## src/rtl/voq_scheduler_if.sv

```systemverilog
// Handshake bundle between ingress VOQ logic, the scheduler and the crossbar.
interface voq_scheduler_if;
  logic [15:0] voq_req;
  logic [3:0]  ingress_rdy;
  logic [7:0]  sched_sel;
  logic [3:0]  sched_done;
  logic [7:0]  xbar_sel;
  logic [3:0]  xbar_valid;

  modport master (
    output voq_req, ingress_rdy,
    input  sched_sel, sched_done, xbar_sel, xbar_valid
  );

  modport slave (
    input  voq_req, ingress_rdy,
    output sched_sel, sched_done, xbar_sel, xbar_valid
  );
endinterface

```

## src/rtl/voq_scheduler.sv

```systemverilog
// 4x4 VOQ crossbar scheduler: single-iteration iSLIP per slot, slot = SLOT_LEN cycles.
// Optional SCHED_STATS_EN adds grant_cnt, a running count of matched pairs.
module voq_scheduler #(
  parameter int PORT_CNT = 4,
  parameter int SLOT_LEN = 8
) (
  input logic            clk,
  input logic            rst_n,
  voq_scheduler_if.slave bus
`ifdef SCHED_STATS_EN
  ,
  output logic [31:0]    grant_cnt
`endif
);

  if (PORT_CNT != 4) begin : g_bad_port_cnt
    $error("voq_scheduler supports only PORT_CNT == 4");
  end

  localparam logic [2:0] LAST_SLOT = 3'(SLOT_LEN - 1);

  typedef enum logic [1:0] {IDLE, MATCH, XFER} state_t;
  state_t state, state_nx;

  logic [15:0] eff;
  logic [3:0]  grant [4];   // grant[j][i]: egress j grants ingress i
  logic [3:0]  acc_valid;
  logic [1:0]  acc_eg [4];
  logic [1:0]  gidx, aidx;
  logic [1:0]  gptr [4];
  logic [1:0]  aptr [4];
  logic [2:0]  slot_cnt;
  logic [7:0]  nx_sched_sel, nx_xbar_sel;
  logic [3:0]  nx_xbar_valid;
  logic [7:0]  sched_sel_q, xbar_sel_q;
  logic [3:0]  sched_done_q, xbar_valid_q;

  always_comb begin
    for (int unsigned i = 0; i < 4; i++)
      eff[4*i +: 4] = bus.voq_req[4*i +: 4] & {4{bus.ingress_rdy[i]}};
  end

  // Round-robin search runs farthest-to-nearest so the nearest candidate is written last.
  always_comb begin
    gidx = '0;
    for (int unsigned j = 0; j < 4; j++) begin
      grant[j] = '0;
      for (int unsigned k = 4; k > 0; k--) begin
        gidx = gptr[j] + 2'(k - 1);
        if (eff[4*gidx + j]) begin
          grant[j]       = '0;
          grant[j][gidx] = 1'b1;
        end
      end
    end
  end

  always_comb begin
    aidx = '0;
    for (int unsigned i = 0; i < 4; i++) begin
      acc_valid[i] = 1'b0;
      acc_eg[i]    = '0;
      for (int unsigned k = 4; k > 0; k--) begin
        aidx = aptr[i] + 2'(k - 1);
        if (grant[aidx][i]) begin
          acc_valid[i] = 1'b1;
          acc_eg[i]    = aidx;
        end
      end
    end
  end

  always_comb begin
    nx_sched_sel  = '0;
    nx_xbar_sel   = '0;
    nx_xbar_valid = '0;
    for (int unsigned i = 0; i < 4; i++) begin
      if (acc_valid[i]) begin
        nx_sched_sel[2*i +: 2]         = acc_eg[i];
        nx_xbar_sel[2*acc_eg[i] +: 2]  = 2'(i);
        nx_xbar_valid[acc_eg[i]]       = 1'b1;
      end
    end
  end

  always_comb begin
    state_nx = state;
    case (state)
      IDLE:    if (|eff) state_nx = MATCH;
      MATCH:   state_nx = XFER;
      XFER:    if (slot_cnt == LAST_SLOT) state_nx = (|eff) ? MATCH : IDLE;
      default: state_nx = IDLE;
    endcase
  end

  always_ff @(posedge clk or negedge rst_n) begin
    if (!rst_n) state <= IDLE;
    else        state <= state_nx;
  end

  always_ff @(posedge clk or negedge rst_n) begin
    if (!rst_n) begin
      slot_cnt     <= '0;
      sched_sel_q  <= '0;
      xbar_sel_q   <= '0;
      sched_done_q <= '0;
      xbar_valid_q <= '0;
      for (int unsigned n = 0; n < 4; n++) begin
        gptr[n] <= '0;
        aptr[n] <= '0;
      end
    end else begin
      sched_done_q <= '0;
      case (state)
        MATCH: begin
          slot_cnt     <= '0;
          sched_sel_q  <= nx_sched_sel;
          xbar_sel_q   <= nx_xbar_sel;
          xbar_valid_q <= nx_xbar_valid;
          sched_done_q <= acc_valid;
          for (int unsigned i = 0; i < 4; i++) begin
            if (acc_valid[i]) begin
              aptr[i]         <= acc_eg[i] + 2'd1;
              gptr[acc_eg[i]] <= 2'(i) + 2'd1;
            end
          end
        end
        XFER: begin
          slot_cnt <= slot_cnt + 3'd1;
          if (slot_cnt == LAST_SLOT) xbar_valid_q <= '0;
        end
        default: slot_cnt <= '0;
      endcase
    end
  end

`ifdef SCHED_STATS_EN
  logic [2:0] match_cnt;

  always_comb begin
    match_cnt = '0;
    for (int unsigned i = 0; i < 4; i++)
      if (acc_valid[i]) match_cnt = match_cnt + 3'd1;
  end

  always_ff @(posedge clk or negedge rst_n) begin
    if (!rst_n)              grant_cnt <= '0;
    else if (state == MATCH) grant_cnt <= grant_cnt + 32'(match_cnt);
  end
`endif

  assign bus.sched_sel  = sched_sel_q;
  assign bus.sched_done = sched_done_q;
  assign bus.xbar_sel   = xbar_sel_q;
  assign bus.xbar_valid = xbar_valid_q;

endmodule

```

## src/flat_wrapper.sv

```systemverilog
// flat-port wrapper written by rule: the top's interface ports become plain ports
module voq_scheduler_flat 
#(
  parameter int PORT_CNT = 4,
  parameter int SLOT_LEN = 8
)
  (clk, rst_n, bus_voq_req, bus_ingress_rdy, bus_sched_sel, bus_sched_done, bus_xbar_sel, bus_xbar_valid);
  voq_scheduler_if bus_i ();
  input logic clk;
  input logic rst_n;
  input wire logic [$bits(bus_i.voq_req)-1:0] bus_voq_req;
  input wire logic [$bits(bus_i.ingress_rdy)-1:0] bus_ingress_rdy;
  output wire logic [$bits(bus_i.sched_sel)-1:0] bus_sched_sel;
  output wire logic [$bits(bus_i.sched_done)-1:0] bus_sched_done;
  output wire logic [$bits(bus_i.xbar_sel)-1:0] bus_xbar_sel;
  output wire logic [$bits(bus_i.xbar_valid)-1:0] bus_xbar_valid;
  assign bus_i.voq_req = bus_voq_req;
  assign bus_i.ingress_rdy = bus_ingress_rdy;
  assign bus_sched_sel = bus_i.sched_sel;
  assign bus_sched_done = bus_i.sched_done;
  assign bus_xbar_sel = bus_i.xbar_sel;
  assign bus_xbar_valid = bus_i.xbar_valid;
  voq_scheduler #(.PORT_CNT(PORT_CNT), .SLOT_LEN(SLOT_LEN)) u_core (.clk(clk), .rst_n(rst_n), .bus(bus_i));
endmodule
```

## config.mk

```make
export PLATFORM = asap7
export DESIGN_NAME = voq_scheduler_flat
export DESIGN_NICKNAME = d
export VERILOG_FILES = /design/src/rtl/voq_scheduler_if.sv /design/src/rtl/voq_scheduler.sv /design/src/flat_wrapper.sv
export SDC_FILE = /design/constraint.sdc
export NUM_CORES = 1
export LEC_CHECK = 0
export BUFFER_PORTS_ARGS = -buffer_cell BUFx4_ASAP7_75t_R
export CORE_ASPECT_RATIO = 1.2
export CORE_UTILIZATION = 40
export CORNER = TC
export DETAILED_ROUTE_END_ITERATION = 7
export PLACE_DENSITY_LB_ADDON = 0.08
export SLEW_MARGIN = 5
export SYNTH_ARGS = -nofsm -noshare
export SYNTH_HDL_FRONTEND = slang
export SYNTH_SLANG_ARGS = --single-unit
```

## constraint.sdc

```tcl
# times in ps, capacitances in fF
create_clock -name clk -period 380 [get_ports clk]
set_input_delay 57 -clock clk [delete_from_list [all_inputs] [get_ports clk]]
set_output_delay 57 -clock clk [all_outputs]
set_load 10 [all_outputs]
```

==> impl_metrics.env, run 1 <==
export IMPL_maxCapViolCount=0
export IMPL_regToRegEndpoint="u_core.bus.xbar_sel[3]$_DFFE_PN0P_"
export IMPL_crit_arrival_ps=417
export IMPL_wire_per_inst_um=2.01
export IMPL_crit_chain="INVx1 -> NAND2x1 -> AO221x1 -> AND4x1 -> OR5x1 -> BUFx3 -> NAND2x1 -> AND3x1 -> AOI21x1"
export IMPL_drtIter0Drc=96
export IMPL_routabilityCongestion=0.547
export IMPL_netlist_area_um2=50.4
export IMPL_post_cts_resized=0
export IMPL_rsz0062_at_grt="false"
export IMPL_tns_ps=0
export IMPL_cts_hold_buf=0
export IMPL_path_common_cell="NAND2x1"
export IMPL_dieWidth_um=12.3
export IMPL_overflow=0
export IMPL_synth_area_leaders="DFFASRHQNx1 34%, AO21x1 7.3%, OAI21x1 5.8%"
export IMPL_ctsRootBufferMaster="BUFx4"
export IMPL_dieArea_um2=175
export IMPL_dr_pass1_iters=4
export IMPL_holdWs_ps=13.8
export IMPL_hold_viol_final=0
export IMPL_wl_mm=1.14
export IMPL_netSwitchingFraction=0.491
export IMPL_peakVddDrop_mv=5.50
export IMPL_synth_most_common_cell="INVx1"
export IMPL_critPathRequiredTime_ps=432
export IMPL_grt_pass1_wl_mm=1.84
export IMPL_power_frac_clock=0.083
export IMPL_power_density_nw_per_um2=16600
export IMPL_slew_headroom=0.603
export IMPL_worst_pin_slew_ps=127
export IMPL_antenna_left=0
export IMPL_critPathKind="reg -> reg"
export IMPL_endpoint_kind="register"
export IMPL_fill_cells=712
export IMPL_r2r_start="u_core.gptr[1]$_DFFE_PN0P_"
export IMPL_cp_max_fo=8
export IMPL_synthArstFlopShare=1.00
export IMPL_io_buffers=45
export IMPL_vias_per_cell=7.14
export IMPL_seqPwrFrac=0.311
export IMPL_ff2ff_setup_slack_ps=15
export IMPL_ys_flop_type="DFFASRHQNx1"
export IMPL_clk_latency_ps=58
export IMPL_fin_skew_ps=3.94
export IMPL_fmax_mhz=2740
export IMPL_hold_class="in -> async"
export IMPL_start_util=0.407
export IMPL_final_setup_viol_count=0
export IMPL_crit_buf_inv=2
export IMPL_yosysWarnings=1
export IMPL_multiInputGateArea_um2=29.1
export IMPL_cellInternalPower_w=0.000503
export IMPL_synth_cell_types=34
export IMPL_nNetsFinal=499
export IMPL_finalCritPeriodShare=0.960
export IMPL_ys_ff_latch=45
export IMPL_cp_slowest_cell="DFFASRHQNx1"
export IMPL_status="completed"
export IMPL_synth_common_cells="52 x INVx1, 45 x DFFASRHQNx1, 42 x AO21x1, 28 x NAND2x1, 25 x OAI21x1"
export IMPL_synth_yosys_seq_area_share=0.338
export IMPL_max_stage_delay_ps=93
export IMPL_worstRegToRegCells=9
export IMPL_ioPinCount=46
export IMPL_drc=0
export IMPL_layout_drive_gt1_share=0.273
export IMPL_routed_wl_m4_um=91
export IMPL_worstSetupStartpointType="register"
export IMPL_rows=45
export IMPL_crit_family="simple AND/OR/NAND/NOR gates"
export IMPL_dp_hpwl_um=914
export IMPL_vias=4048
export IMPL_drv_slew=0
export IMPL_ff_latch_area_um2=17.1
export IMPL_antenna_diode_count=0
export IMPL_syn_inst=389
export IMPL_grt_usage=0.0805
export IMPL_fin_crit_ps=365
export IMPL_area_growth_pct=18.2
export IMPL_post_cts_setup_buffers=0
export IMPL_wl_m3_um=575
export IMPL_clkTransAtPathRegs_ps=26
export IMPL_switching_power_w=0.000485
export IMPL_cts_inserted_buffers=5
export IMPL_power_frac_comb=0.606
export IMPL_die_h_um=14.3
export IMPL_synth_top_area_frac=0.338
export IMPL_m2_length_um=454
export IMPL_clock_sinks=45
export IMPL_ctsLongestPathBuffers=2
export IMPL_yosysTopAreaCell="DFFASRHQNx1"
export IMPL_cts_tree="done"
export IMPL_grt_max_degree=46
export IMPL_grt_pass1_vias=3671
export IMPL_htreeDepth=2
export IMPL_core_area_um2=124
export IMPL_leakage_nw=40.7
export IMPL_avgSynthCellArea_um2=0.130
==> final cells by class <==
type	count	area share
multi-input cells	270	0.489
flip-flops and latches	45	0.286
repair buffers	58	0.0970
well taps	90	0.0440
inverters	52	0.0381
tie cells	45	0.0330
clock buffers	6	0.0120
clock inverters	1	0.00122
==> registers in the layout, indices dropped and copies added (netlist names) <==
signal and flops:
u_core.bus.sched_sel 8, u_core.bus.sched_done 4, u_core.bus.xbar_sel 8, u_core.gptr 8
u_core.aptr 8, u_core.slot_cnt 3, u_core.bus.xbar_valid 4, u_core.state 2
==> per-layer routing <==
metal | GRT usage | vias to the layer above | share of wire
M1 | - | 1534 | -
M2 | 0.185 | 2269 | 0.40
M3 | 0.168 | 223 | 0.50
M4 | 0.0197 | 22 | 0.080
M5 | 0.0164 | 0 | 0.016
M6 | 0 | 0 | 0
M7 | 0 | - | 0
==> through the flow <==
step           cells  cell area (um2)  worst slack, ps  power, W  utilization
4_1_cts          567             59.6             16.1  0.000991        0.481
5_1_grt          567             59.6             1.25   0.00103        0.481
2_1_floorplan    433             52.4             29.6  0.000792            -
3_3_place_gp     560             58.9             11.4  0.000907        0.475
3_5_place_dp     560             58.9             8.24  0.000911        0.475
6_report         567             59.6             15.0  0.000987        0.481
==> logic make-up (layout without fill, tap and decap cells) <==
logic type	after synthesis	count (layout)	synth area share
flip-flops	45	45	0.338
XOR/XNOR	1	1	0.00318
AND/OR/NAND/NOR	93	93	0.165
buffers and inverters	73	117	0.0832
AO/OA/AOI/OAI	176	176	0.410
other	1	45	0.000867
==> power by group through the flow <==
stage | clock network [W] | logic, W | registers (W)
after floorplan | 0 | 0.000521 | 0.000271
after global placement | 0 | 0.000597 | 0.000310
after detailed placement | 0 | 0.000602 | 0.000310
after CTS | 0.0000834 | 0.000602 | 0.000307
after global routing | 0.0000874 | 0.000626 | 0.000312
final | 0.0000820 | 0.000599 | 0.000307
==> worst reg2reg max path: stages (launching register included) <==
cell	delay (ps)
DFFASRHQNx1	93
INVx1	35
NAND2x1	17
AO221x1	41
AND4x1	23
OR5x1	52
BUFx3	25
NAND2x1	27
AND3x1	36
AOI21x1	11
==> cells in the final DEF, fill, tap and decap left out, drive strengths merged <==
master | synthesis | routed
AND2 | 21 | 21
AND3 | 13 | 13
AND4 | 4 | 4
AO21 | 42 | 42
AO22 | 13 | 13
AO221 | 14 | 14
AO31 | 1 | 1
AO32 | 12 | 12
AO33 | 1 | 1
AOI21 | 21 | 21
AOI211 | 2 | 2
AOI22 | 11 | 11
AOI221 | 4 | 4
BUF | 21 | 64
DFFASRHQN | 45 | 45
INV | 52 | 53
NAND2 | 29 | 29
NOR2 | 7 | 7
OA21 | 21 | 21
OA211 | 8 | 8
OA31 | 1 | 1
OAI21 | 25 | 25
OR2 | 8 | 8
OR3 | 8 | 8
OR4 | 1 | 1
OR5 | 2 | 2
TIEHI | 1 | 45
XOR2 | 1 | 1
==> how the worst max path moves through the flow <==
stage | cells after the start | start | end
5_1_grt | 9 | u_core.gptr[1]$_DFFE_PN0P_ | u_core.bus.xbar_sel[3]$_DFFE_PN0P_
3_5_place_dp | 9 | bus_ingress_rdy[0] | u_core.gptr[0]$_DFFE_PN0P_
2_1_floorplan | 9 | bus_ingress_rdy[3] | u_core.gptr[0]$_DFFE_PN0P_
3_3_place_gp | 9 | bus_ingress_rdy[0] | u_core.gptr[0]$_DFFE_PN0P_
6_report | 9 | u_core.gptr[1]$_DFFE_PN0P_ | u_core.bus.xbar_sel[3]$_DFFE_PN0P_
4_1_cts | 9 | u_core.gptr[1]$_DFFE_PN0P_ | u_core.bus.xbar_sel[3]$_DFFE_PN0P_
Note: power is estimated with default switching activity, not from simulation.
==> run 2: changes to the inputs <==
Settings changed: CELL_PAD_IN_SITES_DETAIL_PLACEMENT from default to 1, CELL_PAD_IN_SITES_GLOBAL_PLACEMENT from default to 1.
==> impl_metrics.env, run 2 (same netlist as run 1, synthesis figures left out) <==
export IMPL_power_density_nw_per_um2=16600
export IMPL_max_stage_delay_ps=77
export IMPL_cts_tree="done"
export IMPL_core_area_um2=124
export IMPL_leakage_nw=41.1
export IMPL_p_total_w=0.000998
export IMPL_critPathKind="reg -> reg"
export IMPL_antenna_left=0
export IMPL_maxCapViolCount=0
export IMPL_ioPinCount=46
export IMPL_ctsRootBufferMaster="BUFx4"
export IMPL_wl_mm=1.21
export IMPL_dieArea_um2=175
export IMPL_grt_max_degree=46
export IMPL_crit_family="simple AND/OR/NAND/NOR gates"
export IMPL_grt_pass1_vias=3903
export IMPL_htreeDepth=2
export IMPL_antenna_diode_count=0
export IMPL_area_growth_pct=18.9
export IMPL_worst_slack_ps=23.7
export IMPL_dp_hpwl_um=989
export IMPL_vias=4023
export IMPL_clk_latency_ps=59
export IMPL_overflow=0
export IMPL_ff_latch_area_um2=17.1
export IMPL_start_util=0.407
export IMPL_io_buffers=45
export IMPL_dr_pass1_iters=4
export IMPL_fin_crit_ps=356
export IMPL_clkTransAtPathRegs_ps=28
export IMPL_rsz0062_at_grt="false"
export IMPL_ctsLongestPathBuffers=2
export IMPL_crit_buf_inv=2
export IMPL_fill_cells=880
export IMPL_peakVddDrop_mv=5.70
export IMPL_cts_hold_buf=0
export IMPL_cp_max_fo=8
export IMPL_drv_slew=0
export IMPL_routabilityCongestion=0.551
export IMPL_cp_slowest_cell="DFFASRHQNx1"
export IMPL_worst_pin_slew_ps=125
export IMPL_vias_per_cell=7.03
export IMPL_fmax_mhz=2810
export IMPL_dieWidth_um=12.3
export IMPL_grt_pass1_wl_mm=1.95
export IMPL_tns_ps=0
export IMPL_die_h_um=14.3
export IMPL_worstSetupStartpointType="register"
export IMPL_crit_arrival_ps=411
export IMPL_mostFrequentLayoutCell="INVx1"
export IMPL_hold_viol_final=0
export IMPL_cts_inserted_buffers=5
export IMPL_fin_skew_ps=4.55
export IMPL_status="completed"
export IMPL_endpoint_kind="register"
export IMPL_grt_usage=0.0854
export IMPL_drc=0
export IMPL_post_cts_setup_buffers=0
export IMPL_rows=45
export IMPL_critPathRequiredTime_ps=435
export IMPL_layout_drive_gt1_share=0.280
export IMPL_clock_sinks=45
export IMPL_finalCritPeriodShare=0.938
export IMPL_layout_common_cells="52 x INVx1, 50 x BUFx4, 45 x DFFASRHQNx1, 45 x TIEHIx1, 42 x AO21x1"
export IMPL_slew_headroom=0.611
export IMPL_final_setup_viol_count=0
export IMPL_hold_class="in -> async"
export IMPL_drtIter0Drc=95
export IMPL_nNetsFinal=503
export IMPL_crit_chain="BUFx3 -> AND3x1 -> OA211x2 -> OR3x1 -> AO22x1 -> AO22x1 -> NAND2x1 -> BUFx3 -> AND3x1 -> AOI21x1"
export IMPL_post_cts_resized=0
export IMPL_wire_per_inst_um=2.12
export IMPL_multiInputGateArea_um2=29.1
export IMPL_pre_cts_ws_ps=5.93
-- run 2: cell count changes in the layout (fill, tap and decap cells not counted), sizes merged --
| cell | previous run | this run |
|---|---|---|
| INV | 53 | 54 |
| BUF | 64 | 68 |
-- run 2: area by class of cell --
type,instances,share of cell area
Clock buffer,6,0.0114
Inverter,52,0.0379
Tap cell,90,0.0437
Clock inverter,2,0.00267
Timing Repair Buffer,62,0.101
Sequential cell,45,0.284
Tie cell,45,0.0328
Multi-Input combinational cell,270,0.486
-- run 2: metrics by stage --
step | util | hold slack, ps | cells | instance area (um2)
floorplan | - | 35.8 | 433 | 52.4
global placement | 0.477 | 56.5 | 564 | 59.2
detailed placement | 0.477 | 56.8 | 564 | 59.2
CTS | 0.484 | 15.6 | 572 | 60.0
global route | 0.484 | 12.7 | 572 | 60.0
finish | 0.484 | 13.2 | 572 | 60.0
-- run 2: worst paths after layout --
check | slack, ps | from | end | cells after the start
max | 24 | u_core.gptr[0]$_DFFE_PN0P_ | u_core.aptr[7]$_DFFE_PN0P_ | 10
min | 13 | rst_n | u_core.bus.sched_sel[0]$_DFFE_PN0P_ | 1
max reg2reg | 24 | u_core.gptr[0]$_DFFE_PN0P_ | u_core.aptr[7]$_DFFE_PN0P_ | 10
min reg2reg | 55 | u_core.bus.sched_sel[7]$_DFFE_PN0P_ | u_core.bus.sched_sel[7]$_DFFE_PN0P_ | 1
max in group asynchronous | 332 | rst_n | u_core.aptr[4]$_DFFE_PN0P_ | 1
min in group clk | 55 | u_core.bus.sched_sel[7]$_DFFE_PN0P_ | u_core.bus.sched_sel[7]$_DFFE_PN0P_ | 1
-- run 2: layer usage --
layer	wire [um]	vias up	part of all wire	global-route usage
M6	0	0	0	0
M7	0	-	0	0
M2	492	2306	0.41	0.190
M1	-	1543	-	-
M3	634	158	0.52	0.186
M4	64	16	0.053	0.0169
M5	19	0	0.016	0.0175
-- run 2: power by group --
group | internal, W | total, W | switching [W]
clock network | 0.0000351 | 0.0000846 | 0.0000495
logic | 0.000244 | 0.000613 | 0.000368
registers | 0.000228 | 0.000301 | 0.0000735
total | 0.000507 | 0.000998 | 0.000491
==> run 3: changes to the inputs <==
Settings changed: BUFFER_PORTS_ARGS -buffer_cell BUFx4_ASAP7_75t_R to -buffer_cell BUFx2_ASAP7_75t_R, PLACE_DENSITY_LB_ADDON 0.08 to 0.1.
==> impl_metrics.env, run 3 (same netlist as run 1, synthesis figures left out) <==
export IMPL_post_cts_setup_buffers=0
export IMPL_critPathRequiredTime_ps=421
export IMPL_dieWidth_um=12.3
export IMPL_critPathKind="reg -> reg"
export IMPL_antenna_left=0
export IMPL_nNetsFinal=506
export IMPL_mostFrequentLayoutCell="INVx1"
export IMPL_status="completed"
export IMPL_switching_power_w=0.000494
export IMPL_antenna_diode_count=0
export IMPL_maxCapViolCount=0
export IMPL_crit_buf_inv=1
export IMPL_dp_hpwl_um=983
export IMPL_cellInternalPower_w=0.000491
export IMPL_grt_pass1_wl_mm=1.95
export IMPL_fin_crit_ps=354
export IMPL_holdWs_ps=29.7
export IMPL_netSwitchingFraction=0.501
export IMPL_ctsRootBufferMaster="BUFx4"
export IMPL_grt_usage=0.0854
export IMPL_clock_sinks=45
export IMPL_wire_per_inst_um=2.10
export IMPL_cp_slowest_cell="DFFASRHQNx1"
export IMPL_hold_viol_final=0
export IMPL_htreeDepth=2
export IMPL_seqPwrFrac=0.306
export IMPL_crit_arrival_ps=395
export IMPL_fill_cells=877
export IMPL_drv_slew=0
export IMPL_vias=4094
export IMPL_grt_pass1_vias=3904
export IMPL_utilization=0.476
export IMPL_clkTransAtPathRegs_ps=27
export IMPL_tns_ps=0
export IMPL_final_setup_viol_count=0
export IMPL_peakVddDrop_mv=5.42
export IMPL_routed_wl_m4_um=72
export IMPL_area_growth_pct=17.1
export IMPL_power_density_nw_per_um2=16700
export IMPL_path_common_cell="NAND2x1"
export IMPL_worst_slack_ps=26.4
export IMPL_startpoint="u_core.gptr[3]$_DFFE_PN0P_"
export IMPL_crit_family="compound AO/OA/AOI/OAI gates"
export IMPL_worstSetupStartpointType="register"
export IMPL_rows=45
export IMPL_max_stage_delay_ps=76
export IMPL_endpoint_kind="register"
export IMPL_power_frac_comb=0.607
export IMPL_pre_cts_ws_ps=2.10
export IMPL_cts_tree="done"
export IMPL_cp_max_fo=5
export IMPL_power_frac_clock=0.087
export IMPL_start_util=0.407
export IMPL_top_layer="M5"
export IMPL_drc=0
export IMPL_fmax_mhz=2830
export IMPL_wl_mm=1.21
export IMPL_clk_latency_ps=59
export IMPL_die_h_um=14.3
export IMPL_routabilityCongestion=0.558
export IMPL_wl_m3_um=616
export IMPL_slew_headroom=0.351
export IMPL_drtIter0Drc=138
export IMPL_leakage_nw=39.1
export IMPL_rsz0062_at_grt="false"
export IMPL_r2r_start="u_core.gptr[3]$_DFFE_PN0P_"
export IMPL_dr_pass1_iters=3
export IMPL_worst_pin_slew_ps=208
export IMPL_fin_skew_ps=4.44
export IMPL_cts_hold_buf=0
export IMPL_cts_inserted_buffers=5
export IMPL_fin_area_um2=59.1
export IMPL_layout_common_cells="52 x INVx1, 45 x BUFx2, 45 x DFFASRHQNx1, 45 x TIEHIx1, 42 x AO21x1"
export IMPL_io_buffers=45
export IMPL_grt_max_degree=46
export IMPL_dieArea_um2=175
export IMPL_finalCritPeriodShare=0.930
export IMPL_ioPinCount=46
export IMPL_hold_class="in -> async"
export IMPL_place_area_um2=58.1
export IMPL_ctsLongestPathBuffers=2
export IMPL_post_cts_resized=0
export IMPL_overflow=0
export IMPL_layout_drive_gt1_share=0.285
export IMPL_core_area_um2=124
export IMPL_vias_per_cell=7.12
export IMPL_crit_chain="INVx1 -> OA21x2 -> AO21x1 -> AO33x2 -> AOI211x1 -> NAND2x1 -> NAND2x1 -> AO221x1"
export IMPL_m2_length_um=493
run 3: layout make-up:
cell class,count,area (um2),share of cell area
Multi-Input combinational cell,270,29.1,0.493
Sequential cell,45,17.1,0.289
Timing Repair Buffer,65,5.15,0.0871
Tap cell,90,2.62,0.0444
Inverter,52,2.27,0.0385
Tie cell,45,1.97,0.0333
Clock buffer,6,0.714,0.0121
Clock inverter,2,0.146,0.00247
run 3: path summary, 6_finish.rpt:
check | cells after the start | endpoint | slack [ps]
max | 8 | u_core.bus.xbar_valid[1]$_DFFE_PN0P_ | 26
min reg2reg | 1 | u_core.bus.sched_sel[0]$_DFFE_PN0P_ | 56
min | 1 | u_core.bus.sched_done[1]$_DFF_PN0_ | 30
min in group clk | 1 | u_core.bus.sched_sel[0]$_DFFE_PN0P_ | 56
max in group asynchronous | 1 | u_core.bus.sched_sel[0]$_DFFE_PN0P_ | 303
max reg2reg | 8 | u_core.bus.xbar_valid[1]$_DFFE_PN0P_ | 26
run 3: layer usage:
metal	global-route usage	vias to the layer above
M6	0	0
M5	0.0224	0
M2	0.197	2348
M3	0.179	169
M7	0	-
M1	-	1549
M4	0.0140	28
run 3: metrics by stage:
stage | std cells | power, W
2_1_floorplan | 433 | 0.000792
3_3_place_gp | 566 | 0.000894
3_5_place_dp | 566 | 0.000901
4_1_cts | 574 | 0.000985
5_1_grt | 575 | 0.00102
6_report | 575 | 0.000985
run 3: power by group through the flow:
stage	clock (W)	sequential (W)	combinational [W]
global route	0.0000914	0.000308	0.000625
floorplan	0	0.000271	0.000521
finish	0.0000853	0.000302	0.000598
CTS	0.0000869	0.000305	0.000593
detailed placement	0	0.000308	0.000593
global placement	0	0.000308	0.000587
